[config.mk]
export PLATFORM = asap7
export DESIGN_NAME = rx_sample_packer
export DESIGN_NICKNAME = d
export VERILOG_FILES = /design/src/rtl/rx_sample_packer.sv
export SDC_FILE = /design/constraint.sdc
export NUM_CORES = 1
export LEC_CHECK = 0
export ABC_AREA = 1
export BUFFER_PORTS_ARGS = -buffer_cell BUFx3_ASAP7_75t_R
export CORE_ASPECT_RATIO = 1.1
export CORE_MARGIN = 1.2
export CORE_UTILIZATION = 25
export CORNER = WC
export CTS_CLUSTER_SIZE = 10
export DETAILED_ROUTE_END_ITERATION = 10
export HOLD_SLACK_MARGIN = 15.0
export SETUP_SLACK_MARGIN = 20.0
export SLEW_MARGIN = 40
export SYNTH_ARGS = -nofsm -noshare
export SYNTH_HDL_FRONTEND = slang
export SYNTH_SLANG_ARGS = --single-unit
[constraint.sdc]
# times in ps, capacitances in fF
create_clock -name clock -period 695 [get_ports clock]
set_input_delay 139 -clock clock [delete_from_list [all_inputs] [get_ports clock]]
set_output_delay 139 -clock clock [all_outputs]
set_load 5 [all_outputs]
[src/rtl/rx_sample_packer.sv]
// RX sample packer: captures up to two I/Q channel pairs on each decimated strobe and
// serializes them as WIDTH-bit RX FIFO writes. Optional 8-bit packing mode under `RX_PACK8_EN`.
//
// state  | meaning
// IDLE   | waiting for strobe & enable; fifo_we low
// EMIT   | draining the held sample set, one word per non-full cycle
module rx_sample_packer #(
    parameter int WIDTH = 16,
    parameter int CNT_W = 16
) (
    input  logic             clock,
    input  logic             reset_n,
    input  logic             enable,
    input  logic             strobe,
    input  logic             nchan,
`ifdef RX_PACK8_EN
    input  logic             mode8,
`endif
    input  logic [WIDTH-1:0] ch0_i,
    input  logic [WIDTH-1:0] ch0_q,
    input  logic [WIDTH-1:0] ch1_i,
    input  logic [WIDTH-1:0] ch1_q,
    input  logic             fifo_full,
    output logic [WIDTH-1:0] fifo_wdata,
    output logic             fifo_we,
    output logic             busy,
    output logic             overrun,
    input  logic             clear_overrun,
    output logic [CNT_W-1:0] sample_count
);

    localparam logic [0:0] S_IDLE = 1'b0;
    localparam logic [0:0] S_EMIT = 1'b1;

    logic [0:0]       state;
    logic [2:0]       idx;
    logic [2:0]       nwords;
    logic [WIDTH-1:0] hold [4];
    logic [WIDTH-1:0] cap_word [4];
    logic [2:0]       cap_nwords;

    always_comb begin
        cap_word[0] = ch0_i;
        cap_word[1] = ch0_q;
        cap_word[2] = ch1_i;
        cap_word[3] = ch1_q;
        cap_nwords  = nchan ? 3'd4 : 3'd2;
`ifdef RX_PACK8_EN
        // 8-bit mode keeps only the upper half of I and Q, one word per channel
        if (mode8) begin
            cap_word[0] = {ch0_i[WIDTH-1 -: WIDTH/2], ch0_q[WIDTH-1 -: WIDTH/2]};
            cap_word[1] = {ch1_i[WIDTH-1 -: WIDTH/2], ch1_q[WIDTH-1 -: WIDTH/2]};
            cap_nwords  = nchan ? 3'd2 : 3'd1;
        end
`endif
    end

    assign busy = (state == S_EMIT);

    always_ff @(posedge clock or negedge reset_n) begin
        if (!reset_n) begin
            state        <= S_IDLE;
            idx          <= '0;
            nwords       <= '0;
            fifo_we      <= 1'b0;
            fifo_wdata   <= '0;
            overrun      <= 1'b0;
            sample_count <= '0;
            for (int k = 0; k < 4; k++) hold[k] <= '0;
        end else begin
            fifo_we <= 1'b0;
            // a same-cycle overrun below overrides this clear
            if (clear_overrun) overrun <= 1'b0;

            if (!enable) begin
                state        <= S_IDLE;
                sample_count <= '0;
            end else if (state == S_IDLE) begin
                if (strobe) begin
                    hold         <= cap_word;
                    nwords       <= cap_nwords;
                    sample_count <= sample_count + 1'b1;
                    state        <= S_EMIT;
                    // first word goes out straight from the inputs to hit N+1 latency
                    if (!fifo_full) begin
                        fifo_we    <= 1'b1;
                        fifo_wdata <= cap_word[0];
                        idx        <= 3'd1;
                    end else begin
                        idx <= 3'd0;
                    end
                end
            end else begin
                if (strobe) overrun <= 1'b1;
                // EMIT persists through the last-word cycle so a strobe there is an overrun
                if (idx == nwords) begin
                    state <= S_IDLE;
                end else if (!fifo_full) begin
                    fifo_we    <= 1'b1;
                    fifo_wdata <= hold[idx[1:0]];
                    idx        <= idx + 3'd1;
                end
            end
        end
    end

endmodule
-- Yosys cells after proc, flatten, opt, wreduce, memory -nomap -nowiden
Cells that the tools add are included.
- bits in latches: 0
- memories kept: 0
- memory bits (writable): 0
- bits in read-only memories: 0
- register bits: 105
- word-level logic and storage cells: 57
- bits of input ports: 71
- $mul: 0
- shift operators: 0
- bitwise operators: 3
- div/mod/pow operators: 0
- reductions and logical operators: 5
- add/subtract/negate cells: 2
- mux-type cells: 30
- $lt $le $gt $ge: 1
- equal/unequal tests: 5
- operators by type and width (cell ; number):
    two-way mux 16 bit ; 10
    binary-select mux 16 bit (select 2 bit) ; 1
    adder 16 x 1 -> 16 bit (second input constant) ; 1
    two-way mux 3 bit ; 5
    two-way mux 1 bit ; 14
    AND reduction 4 bit ; 2
    inequality test 2 bit (second input constant) ; 3
    adder 3 x 1 -> 3 bit (second input constant) ; 1
    equality test 3 bit ; 1
    >= comparator 3 bit (second input constant) ; 1
    NOT 2 -> 3 bit ; 1
    AND reduction 3 bit ; 1
    inequality test 2 x 1 -> 1 bit (second input constant) ; 1
    NOT 1 bit ; 2
    AND reduction 2 bit ; 1
    nonzero test 2 bit ; 1

-- Longest topological paths before layout
Gate-level depths: netlist of run 1.
- depth in word-level cells: 7
- mapped depth: 8
- depth with buffers taken out: 7

-- Worst setup path before layout of run 1
No wires, ideal clock.
- path type: input to register
- start: in enable
- end: reg fifo_wdata[0]
- stages: 8
- path slack: 264.8 ps
- library setup time: 38.5 ps
- arrival time: 391.7 ps
- data required time: 656.5 ps
- path through: BUFx3 -> INVx3 -> NOR2x1 -> OAI21x1 -> AOI21x1 -> BUFx4f -> NAND2x1 -> OAI21x1
- cells in the longest elaborated chain, start to end: 1
- ends and longest elaborated chain (element ; line ; text):
    start, declared ; 13 ; input logic enable,
    AND reduction 4 bit (no source line) ; n/a ;
    end signal, assigned ; 87 ; fifo_wdata <= cap_word[0];
    end signal, assigned ; 100 ; fifo_wdata <= hold[idx[1:0]];
    end, declared ; 24 ; output logic [WIDTH-1:0] fifo_wdata,
No other way between the ends.
A chain may end at the register's enable or synchronous reset.

-- Worst setup path in the final report of run 1
- start: reg state (netlist: busy)
- end: out busy
- RTL lines (element ; line ; text):
    start, declared ; 35 ; logic [0:0] state;
    start signal, assigned ; 62 ; state <= S_IDLE;
    start signal, assigned ; 76 ; state <= S_IDLE;
    start signal, assigned ; 83 ; state <= S_EMIT;
    end, declared ; 26 ; output logic busy,
No word-level cell between the ends.

==> results of run 1 <==
[Yosys cell counts]
cell	instances
AO21x1	66
OR3x1	1
NOR3x1	4
TIEHIx1	1
NOR2x2	2
DFFASRHQNx1	104
NAND2x1	57
BUFx6f	2
AOI21x1	38
BUFx3	10
NOR2x1	99
INVx3	2
AOI211x1	2
NAND3x1	3
AND3x1	7
AND2x2	10
XOR2x2	1
XNOR2x2	1
NAND2x2	1
BUFx2	18
AOI22x1	16
OA211x2	1
OA21x2	20
OAI21x1	29
INVx2	2
BUFx4f	2
AO32x1	1
INVx1	58
[worst paths after layout]
| check | from | end | slack (ps) | depth (start not counted) |
|---|---|---|---|---|
| max in group asynchronous | reset_n | sample_count[7]$_DFFE_PN0P_ | 493 | 4 |
| min in group clock | ch1_q[12] | hold[12]$_DFFE_PN0P_ | 58 | 2 |
| worst max-delay path | busy$_DFF_PN0_ | busy | 135 | 2 |
| worst max register to register | idx[0]$_DFFE_PN0P_ | fifo_wdata[12]$_DFFE_PN0P_ | 197 | 7 |
| worst min register to register | fifo_wdata[12]$_DFFE_PN0P_ | fifo_wdata[12]$_DFFE_PN0P_ | 84 | 1 |
| worst min-delay path | reset_n | hold[44]$_DFFE_PN0P_ | 46 | 2 |
[worst max-delay path, cell delays in order, from the launching register on]
cell,delay [ps]
DFFASRHQNx1,141
INVx2,100
BUFx3,68
[state kept, by name, indices dropped and copies added, names as in the netlist]
register	cells
busy	1
fifo_wdata	16
fifo_we	1
hold	64
idx	3
nwords	2
overrun	1
sample_count	16
[cells by family after synthesis]
family          after synthesis  share of synthesized area [%]
xor+xnor                      2                         0.3978
other cells                   1                        0.05425
buf+inv                      94                          6.835
flops                       104                          48.90
compound gates              173                          23.00
simple gates                184                          20.81
[final cells by class]
cell class / count / share of cell area (%)
sequential: 104 / 39.42
clock buffer: 13 / 1.574
tie: 104 / 4.548
clock inverter: 3 / 0.2624
timing repair buffer: 120 / 11.72
multi-input combinational: 359 / 35.64
inverter: 62 / 2.813
tap: 138 / 4.023
[metrics by stage]
stage               util [%]  power, mW
finish                 31.46     0.4949
CTS                    30.94     0.4961
global placement       30.29     0.4143
detailed placement     30.37     0.4164
floorplan                  -     0.3682
global route           31.46     0.5176
[layer usage]
metal	wire length, microns	up-vias	part of all wire (%)
M1	-	2091	-
M2	758	2940	43
M3	795	193	45
M4	109	76	6.2
M5	101	0	5.7
M6	0	0	0
M7	0	-	0
[cells in the final DEF, fill, tap and decap left out]
cell type / count
AND2x2: 10
AND3x1: 7
AO21x1: 66
AO32x1: 1
AOI211x1: 2
AOI21x1: 38
AOI22x1: 16
BUFx10: 2
BUFx16f: 4
BUFx2: 3
BUFx3: 107
BUFx4: 9
BUFx5: 3
BUFx6f: 4
BUFx8: 1
DFFASRHQNx1: 104
INVx1: 57
INVx2: 3
INVx3: 4
INVx6: 1
NAND2x1: 57
NAND2x2: 1
NAND3x1: 3
NOR2x1: 99
NOR2x2: 2
NOR3x1: 4
OA211x2: 1
OA21x2: 20
OAI21x1: 29
OR3x1: 1
TIEHIx1: 104
XNOR2x2: 1
XOR2x2: 1
[power groups by stage]
| stage | clock (mW) | combinational [mW] | sequential [mW] |
|---|---|---|---|
| after detailed placement | 0 | 0.215 | 0.202 |
| after global routing | 0.0870 | 0.230 | 0.201 |
| after CTS | 0.0830 | 0.215 | 0.198 |
| after global placement | 0 | 0.212 | 0.202 |
| final | 0.0808 | 0.217 | 0.197 |
| after floorplan | 0 | 0.175 | 0.193 |
==> reports/metrics.cfg, run 1 <==
[status]
status = complete, no violations

[final_layout]
drive_gt1_share_pct = 23.14
syn_to_final_growth_pct = 24.05
multi_input_area_sq_um = 35.65
regArea_sq_um = 39.42
diodes = 0
nFillCells = 1521
final_nets = 831
fin_cells = 903
stdcell_area_sq_um = 100.0

[cts]
hold_buffers = 0
cts_htree_levels = 3
clkLatencyLatePin_ps = 101
cts-resized-gates = 0
cts_buffers = 9
clkTransAtPathRegs_ps = 44
cts.path.max_buffers = 2
cts_sinks = 104
cts_tree = built
post-cts-setup-buffers = 0
clockRootBuffer = BUFx4

[synthesis]
ys_seq_area_share_pct = 48.90
syn_area_per_cell_sq_um = 0.1445
synth_top_area_share_pct = 48.90
yosys.area.top_type = DFFASRHQNx1
synthCells = 558
synth_seq_cells = 104
ys.warnings.count = 1
syn_area_sq_um = 80.63
synth.distinct_cells = 28
synth_area_leaders = DFFASRHQNx1 (49%), NOR2x1 (11%), AO21x1 (7.2%)

[floorplanning]
initial_core_util_pct = 25.36
io_pins = 106
die_area_sq_um = 414.5
row_count = 69
die_h_microns = 21.23
core_sq_um = 317.9
fp.dieW_microns = 19.52

[sta]
hold_ws_ps = 46.35
hold_viol_final = 0
tns_ps = 0
timing.fmax_ghz = 1.785
slew_headroom_pct = 43.38
worst_slack_ps = 134.7
final.min_clock_period_ps = 560.3
tightest_slew_ps = 181.2
rsz0062_at_grt = false
setup_violations = 0
fin_skew_ps = 7.773
drv_slew = 0
period_share_pct = 80.62

[grt]
busiest_layer = M2
use_m3_pct = 9.497
grt_max_degree = 75
grt_pass1_vias = 4964
grt_pass1_wl_mm = 2.734
grt_overflow = 0
track_usage_pct = 5.252
grt_util_m2_pct = 12.32
use_m4_pct = 1.659

[route]
dr.pass1.iters = 3
wl_mm = 1.766
via_count = 5300
remaining_drc_errors = 0
drt_iter0_drc = 81
via_per_inst = 5.869
wl_per_cell_microns = 1.956
ant_nets = 0

[setup_path]
end_kind = output port
crit_required_ps = 556
crit_path_start_kind = register
critical_path_peak_fanout = 23
arrival_ps = 421
critPathKind = register to output port

[placed_design]
dpl.hpwl_mm = 1.356
pre_cts_slack_ps = 154.8
post_dp_cell_area_sq_um = 96.53
dp.cells = 880
gp_congestion = 0.5272
io_buffers = 105

[power_and_ir_drop]
vdd_drop_max_mv = 1.269
switching_share_pct = 40.45
power_frac_comb_pct = 43.8
power.density_nw_per_um2 = 4948
total_leakage_power_nw = 937.9
p_int_uw = 293.8
clkPwrFrac_pct = 16.3
power_frac_seq_pct = 39.8
p_sw_uw = 200.2

[flow_run]
max-cap-violations = 0

[min_path]
hold_class = input pin to async pin

Note: power is estimated with default switching activity, not from simulation.
==> run 2: changes to the inputs <==
==> constraint.sdc (replaced) <==
# times in ps, capacitances in fF
create_clock -name clock -period 520 [get_ports clock]
set_input_delay 104 -clock clock [delete_from_list [all_inputs] [get_ports clock]]
set_output_delay 104 -clock clock [all_outputs]
set_load 5 [all_outputs]
==> run 2 against run 1 <==
Compared with the run above:
- sequential power increased by 33%
- critical endpoint unchanged
- worst hold slack lost 24 ps
- sequential cell count stayed put
- highest routed layer unchanged
- core utilization up 0.078 points
- largest power group unchanged
- critical path depth rose by 1
- design area rose by 0.25%
- total power increased by 32%
==> reports/metrics.cfg, run 2 (synthesis gave the netlist of run 1 again) <==
[status]
status = complete, no violations

[power_and_ir_drop]
power.density_nw_per_um2 = 6540  ; +32%
total_leakage_power_nw = 923.8  ; -1.5%
vdd_drop_max_mv = 1.656  ; +31%

[cts]
clockRootBuffer = BUFx4
cts_htree_levels = 3  ; unchanged
clkTransAtPathRegs_ps = 50  ; +6 ps
clkLatencyLatePin_ps = 102  ; about the same
cts_sinks = 104  ; unchanged
cts.path.max_buffers = 2  ; unchanged
cts_buffers = 9  ; unchanged
cts_tree = built

[sta]
fin_skew_ps = 9.777  ; +2.003 ps
slew_headroom_pct = 43.65  ; +0.27 points
setup_violations = 0  ; unchanged
final.min_clock_period_ps = 448.2
hold_ws_ps = 22.49  ; -23.85 ps
period_share_pct = 86.20
rsz0062_at_grt = false
hold_viol_final = 0  ; unchanged
drv_slew = 0  ; unchanged
tns_ps = 0  ; unchanged
timing.fmax_ghz = 2.231
tightest_slew_ps = 180.3  ; -0.8626 ps

[setup_path]
crit_required_ps = 416  ; -140 ps
end_kind = output port
crit_path_start_kind = register
critical_path_peak_fanout = 22  ; -4.3%
arrival_ps = 344  ; -77 ps
critPathKind = register to output port

[flow_run]
max-cap-violations = 0  ; unchanged

[route]
dr.pass1.iters = 2  ; -1
via_per_inst = 5.908  ; +0.66%
remaining_drc_errors = 0  ; unchanged
wl_mm = 1.774  ; +0.45%
drt_iter0_drc = 70  ; -14%
via_count = 5406  ; +2.0%
ant_nets = 0  ; unchanged
wl_per_cell_microns = 1.939  ; -0.86%

[grt]
track_usage_pct = 5.385  ; +0.13 points
grt_pass1_vias = 5049  ; +1.7%
grt_overflow = 0  ; unchanged
grt_pass1_wl_mm = 2.783  ; +1.8%
grt_max_degree = 58  ; -23%

[min_path]
hold_class = input pin to register

[final_layout]
final_nets = 843  ; +1.4%
top_register = hold
mostFrequentLayoutCells = BUFx3 (110), DFFASRHQNx1 (104), TIEHIx1 (104), NOR2x1 (99), AO21x1 (66)
top_regs = hold (64), fifo_wdata (16), sample_count (16)
nFillCells = 1561  ; +2.6%
largest_reg_flops = 64  ; unchanged
diodes = 0  ; unchanged
drive_gt1_share_pct = 24.32  ; +1.2 points
final_common_cell = BUFx3
syn_to_final_growth_pct = 24.36

[floorplanning]
die_area_sq_um = 414.5  ; unchanged
core_sq_um = 317.9  ; unchanged
initial_core_util_pct = 25.36  ; unchanged
fp.dieW_microns = 19.52  ; unchanged
row_count = 69  ; unchanged
io_pins = 106  ; unchanged
die_h_microns = 21.23  ; unchanged

[placed_design]
gp_congestion = 0.5236  ; -0.68%
dpl.hpwl_mm = 1.369  ; +0.96%
io_buffers = 105  ; unchanged

run 2: cell count changes in the layout (fill, tap and decap cells not counted), moves of 2 or more:
cell	delta
BUFx16f	-2
BUFx2	+13
BUFx3	+3
BUFx6f	-2
INVx3	-2
INVx4	+3
run 2: layout make-up:
class	count	area (sq um)	share of cell area (%)
flip-flops and latches	104	39.42	39.32
repair buffers	132	12.04	12.01
clock inverters	3	0.2916	0.2908
multi-input cells	359	35.65	35.55
tie cells	104	4.549	4.537
well taps	138	4.024	4.013
clock buffers	13	1.443	1.440
inverters	62	2.843	2.836
run 2: critical path: stages, from the launching register on:
cell and delay (ps):
DFFASRHQNx1 93, BUFx3 43, INVx4 41, BUFx3 55
run 2: what timing repair did:
action                     CTS  global route
hold buffers                 0             7
setup endpoints to repair    1             1
setup buffers                0             3
gates resized for setup      2             0
hold endpoints to repair     0             7
run 2: stage by stage:
| step | setup slack (ps) | cells | util [%] | area, sq um | power [mW] |
|---|---|---|---|---|---|
| 6_report | 71.78 | 915 | 31.54 | 100.3 | 0.6557 |
| 5_1_grt | 56.13 | 915 | 31.54 | 100.3 | 0.6867 |
| 4_1_cts | 20.73 | 903 | 31.10 | 98.88 | 0.6598 |
| 3_5_place_dp | 72.33 | 887 | 30.55 | 97.12 | 0.5576 |
| 3_3_place_gp | 76.80 | 887 | 30.55 | 97.12 | 0.5562 |
| 2_1_floorplan | 124.8 | 661 | - | 85.13 | 0.4918 |
run 2: path summary, 6_finish.rpt:
| check | start | endpoint | slack (ps) | cells past startpoint |
|---|---|---|---|---|
| worst max-delay path | busy$_DFF_PN0_ | busy | 72 | 3 |
| worst min-delay path | ch1_q[8] | hold[8]$_DFFE_PN0P_ | 22 | 2 |
| worst max register to register | idx[1]$_DFFE_PN0P_ | fifo_wdata[0]$_DFFE_PN0P_ | 89 | 7 |
| worst min register to register | fifo_wdata[13]$_DFFE_PN0P_ | fifo_wdata[13]$_DFFE_PN0P_ | 81 | 1 |
| max in group asynchronous | reset_n | sample_count[14]$_DFFE_PN0P_ | 387 | 4 |
| min in group asynchronous | reset_n | hold[26]$_DFFE_PN0P_ | 44 | 3 |
run 2: where the power goes:
part	switching (mW)	internal (mW)
registers	0.0416	0.220
logic	0.163	0.126
clock network	0.0624	0.0415
run 2: per-layer routing:
layer,vias up,wire (microns),track usage (%)
M2,2988,728,12.19
M7,-,0,0
M1,2115,-,-
M5,0,89,2.264
M4,74,149,2.171
M6,0,0,0
M3,229,807,9.941
==> run 3: changes to the inputs <==
--- a/config.mk
+++ b/config.mk
@@ -9,11 +9,12 @@
 export BUFFER_PORTS_ARGS = -buffer_cell BUFx3_ASAP7_75t_R
 export CORE_ASPECT_RATIO = 1.1
 export CORE_MARGIN = 1.2
-export CORE_UTILIZATION = 25
+export CORE_UTILIZATION = 45
 export CORNER = WC
 export CTS_CLUSTER_SIZE = 10
 export DETAILED_ROUTE_END_ITERATION = 10
 export HOLD_SLACK_MARGIN = 15.0
+export PLACE_DENSITY = 0.67
 export SETUP_SLACK_MARGIN = 20.0
 export SLEW_MARGIN = 40
 export SYNTH_ARGS = -nofsm -noshare
==> run 3 against run 2 <==
Compared with the run above:
- combinational power about the same
- sequential share of layout area grew 0.54 points
- total power decreased by 1.0%
- clock power down 6%
- critical path depth increased by 4
- register-to-register slack lost 44 ps
- sequential power about the same
- non-clock buffer count shrank 4
- sequential cell count is the same
- worst setup slack lost 27 ps
- clock skew fell by 2.2 ps
- critical path type is now register to register
- first-iteration DRC count grew 80%
==> reports/metrics.cfg, run 3 (synthesis gave the netlist of run 1 again) <==
[route]
dr_wl_m3_microns = 725  ; -10%
wl_m2_microns = 643  ; -12%
via_per_inst = 6.243  ; +5.7%
wl_per_cell_microns = 1.827  ; -5.7%
wl_mm = 1.599  ; -9.9%
via_count = 5463  ; +1.1%
dr.pass1.iters = 4  ; +2
wl_m4_microns = 149  ; unchanged
ant_nets = 0  ; unchanged
drt_iter0_drc = 126  ; +80%
remaining_drc_errors = 0  ; unchanged
top_layer = M5

[final_layout]
multi_input_area_sq_um = 35.65  ; unchanged
top_regs = hold (64), fifo_wdata (16), sample_count (16)
top_register = hold
largest_reg_flops = 64  ; unchanged
mostFrequentLayoutCells = BUFx3 (111), DFFASRHQNx1 (104), TIEHIx1 (104), NOR2x1 (99), AO21x1 (66)
regArea_sq_um = 39.42  ; unchanged
final_common_cell = BUFx3
final_nets = 839  ; -0.47%
drive_gt1_share_pct = 23.93  ; -0.39 points
syn_to_final_growth_pct = 22.68
nFillCells = 968  ; -38%
diodes = 0  ; unchanged

[cts]
cts_htree_levels = 3  ; unchanged
clkLatencyLatePin_ps = 99  ; -3 ps
cts.path.max_buffers = 2  ; unchanged
cts_sinks = 104  ; unchanged
cts_tree = built
post-cts-setup-buffers = 0  ; unchanged
clockRootBuffer = BUFx4
clkTransAtPathRegs_ps = 48  ; -2 ps
cts_buffers = 9  ; unchanged

[grt]
grt_max_degree = 57  ; -1.7%
track_usage_pct = 8.092  ; +2.7 points
grt_pass1_vias = 5287  ; +4.7%
grt_overflow = 0  ; unchanged
grt_pass1_wl_mm = 2.606  ; -6.4%

[setup_path]
crit_family = flip-flops
crit_path_start = busy$_DFF_PN0_
end_kind = register
cp.buffers_inverters = 3  ; unchanged
worstSetupEndpoint = hold[40]$_DFFE_PN0P_
critPathMostFrequentCell = BUFx12
rrSetupSlack_ps = 45  ; -44 ps
r2r_end = hold[40]$_DFFE_PN0P_
r2r_cells = 7  ; unchanged
path_cells = NAND2x2 > NOR2x2 > BUFx3 > BUFx12 > BUFx12 > NOR2x1 > AO21x1
crit_path_start_kind = register
r2r_start = busy$_DFF_PN0_
crit_cells = 7  ; +4
critPathKind = register to register
max_stage_delay_ps = 144  ; +51 ps
arrival_ps = 547  ; +203 ps
slowest_stage = DFFASRHQNx1
crit_required_ps = 592  ; +176 ps
critical_path_peak_fanout = 20  ; -9.1%

[floorplanning]
fp.dieW_microns = 15.16  ; -22%
row_count = 51  ; -26%
core_sq_um = 174.7  ; -45%
die_area_sq_um = 249.2  ; -40%
io_pins = 106  ; unchanged
die_h_microns = 16.44  ; -23%
initial_core_util_pct = 46.14  ; +21 points

[sta]
drv_slew = 0  ; unchanged
slew_headroom_pct = 46.48  ; +2.8 points
final.min_clock_period_ps = 475.2  ; +26.98 ps
hold_viol_final = 0  ; unchanged
tns_ps = 0  ; unchanged
timing.fmax_ghz = 2.104  ; -5.7%
fin_skew_ps = 7.597  ; -2.180 ps
setup_violations = 0  ; unchanged
tightest_slew_ps = 171.3  ; -9.072 ps
period_share_pct = 91.38  ; +5.2 points
rsz0062_at_grt = false

[placed_design]
dpl.hpwl_mm = 1.233  ; -9.9%
io_buffers = 105  ; unchanged
gp_congestion = 0.5723  ; +9.3%

[min_path]
hold_class = input pin to register

[flow_run]
max-cap-violations = 0  ; unchanged

[power_and_ir_drop]
vdd_drop_max_mv = 1.768  ; +6.7%
total_power_uw = 649.1  ; -1.0%
total_leakage_power_nw = 924.0  ; about the same
power.density_nw_per_um2 = 6562  ; +0.34%

[status]
status = complete, no violations

-- run 3: cell count changes in the layout (fill, tap and decap cells not counted), sizes merged --
cell	change
BUF	-7
INV	+3
-- run 3: through the flow --
step	setup WS, ps	area, sq um	instances	hold WS (ps)	utilization (%)
2_1_floorplan	124.8	85.13	661	75.75	-
3_3_place_gp	84.38	95.89	850	82.60	54.88
3_5_place_dp	82.70	96.07	852	83.32	54.98
4_1_cts	28.84	97.69	868	21.09	55.90
5_1_grt	27.43	98.91	875	15.19	56.60
6_report	44.80	98.91	875	23.66	56.60
-- run 3: what timing repair did --
action,4_1_cts,5_1_grt
setup endpoints to repair,0,1
hold buffers,0,3
resized for setup,0,1
hold endpoints to repair,0,7
-- run 3: worst min path at each step --
| stage | cells after the start | start | slack (ps) | to |
|---|---|---|---|---|
| floorplan | 0 | reset_n | 76 | busy$_DFF_PN0_ |
| global placement | 1 | fifo_wdata[2]$_DFFE_PN0P_ | 83 | fifo_wdata[2]$_DFFE_PN0P_ |
| detailed placement | 1 | fifo_wdata[2]$_DFFE_PN0P_ | 83 | fifo_wdata[2]$_DFFE_PN0P_ |
| CTS | 2 | ch0_q[6] | 21 | hold[38]$_DFFE_PN0P_ |
| global route | 2 | ch1_q[12] | 15 | hold[12]$_DFFE_PN0P_ |
| finish | 2 | ch1_q[10] | 24 | hold[10]$_DFFE_PN0P_ |
-- run 3: per-layer routing --
layer / track usage [%] / vias to the layer above
M7: 0 / -
M4: 2.783 / 70
M2: 18.89 / 2982
M5: 2.873 / 0
M1: - / 2107
M6: 0 / 0
M3: 15.32 / 304
-- run 3: report_power, final --
group	switching [mW]	leakage, nW	internal, mW
combinational	0.162	666	0.125
clock	0.0634	26.6	0.0346
sequential	0.0429	232	0.220
total	0.268	924	0.380
-- run 3: cell type report --
cell class / count / share of cell area (%)
Sequential cell: 104 / 39.86
Multi-Input combinational cell: 359 / 36.04
Timing Repair Buffer: 128 / 12.00
Tie cell: 104 / 4.599
Tap cell: 102 / 3.007
Inverter: 62 / 2.860
Clock buffer: 10 / 1.106
Clock inverter: 6 / 0.5307
-- run 3: worst register-to-register path, delay by kind of cell (launching register included) --
kind | cells | stage delay [ps]
AO/OA/AOI/OAI | 1 | 26
flip-flops | 1 | 144
buffers and inverters | 3 | 145
AND/OR/NAND/NOR | 3 | 134
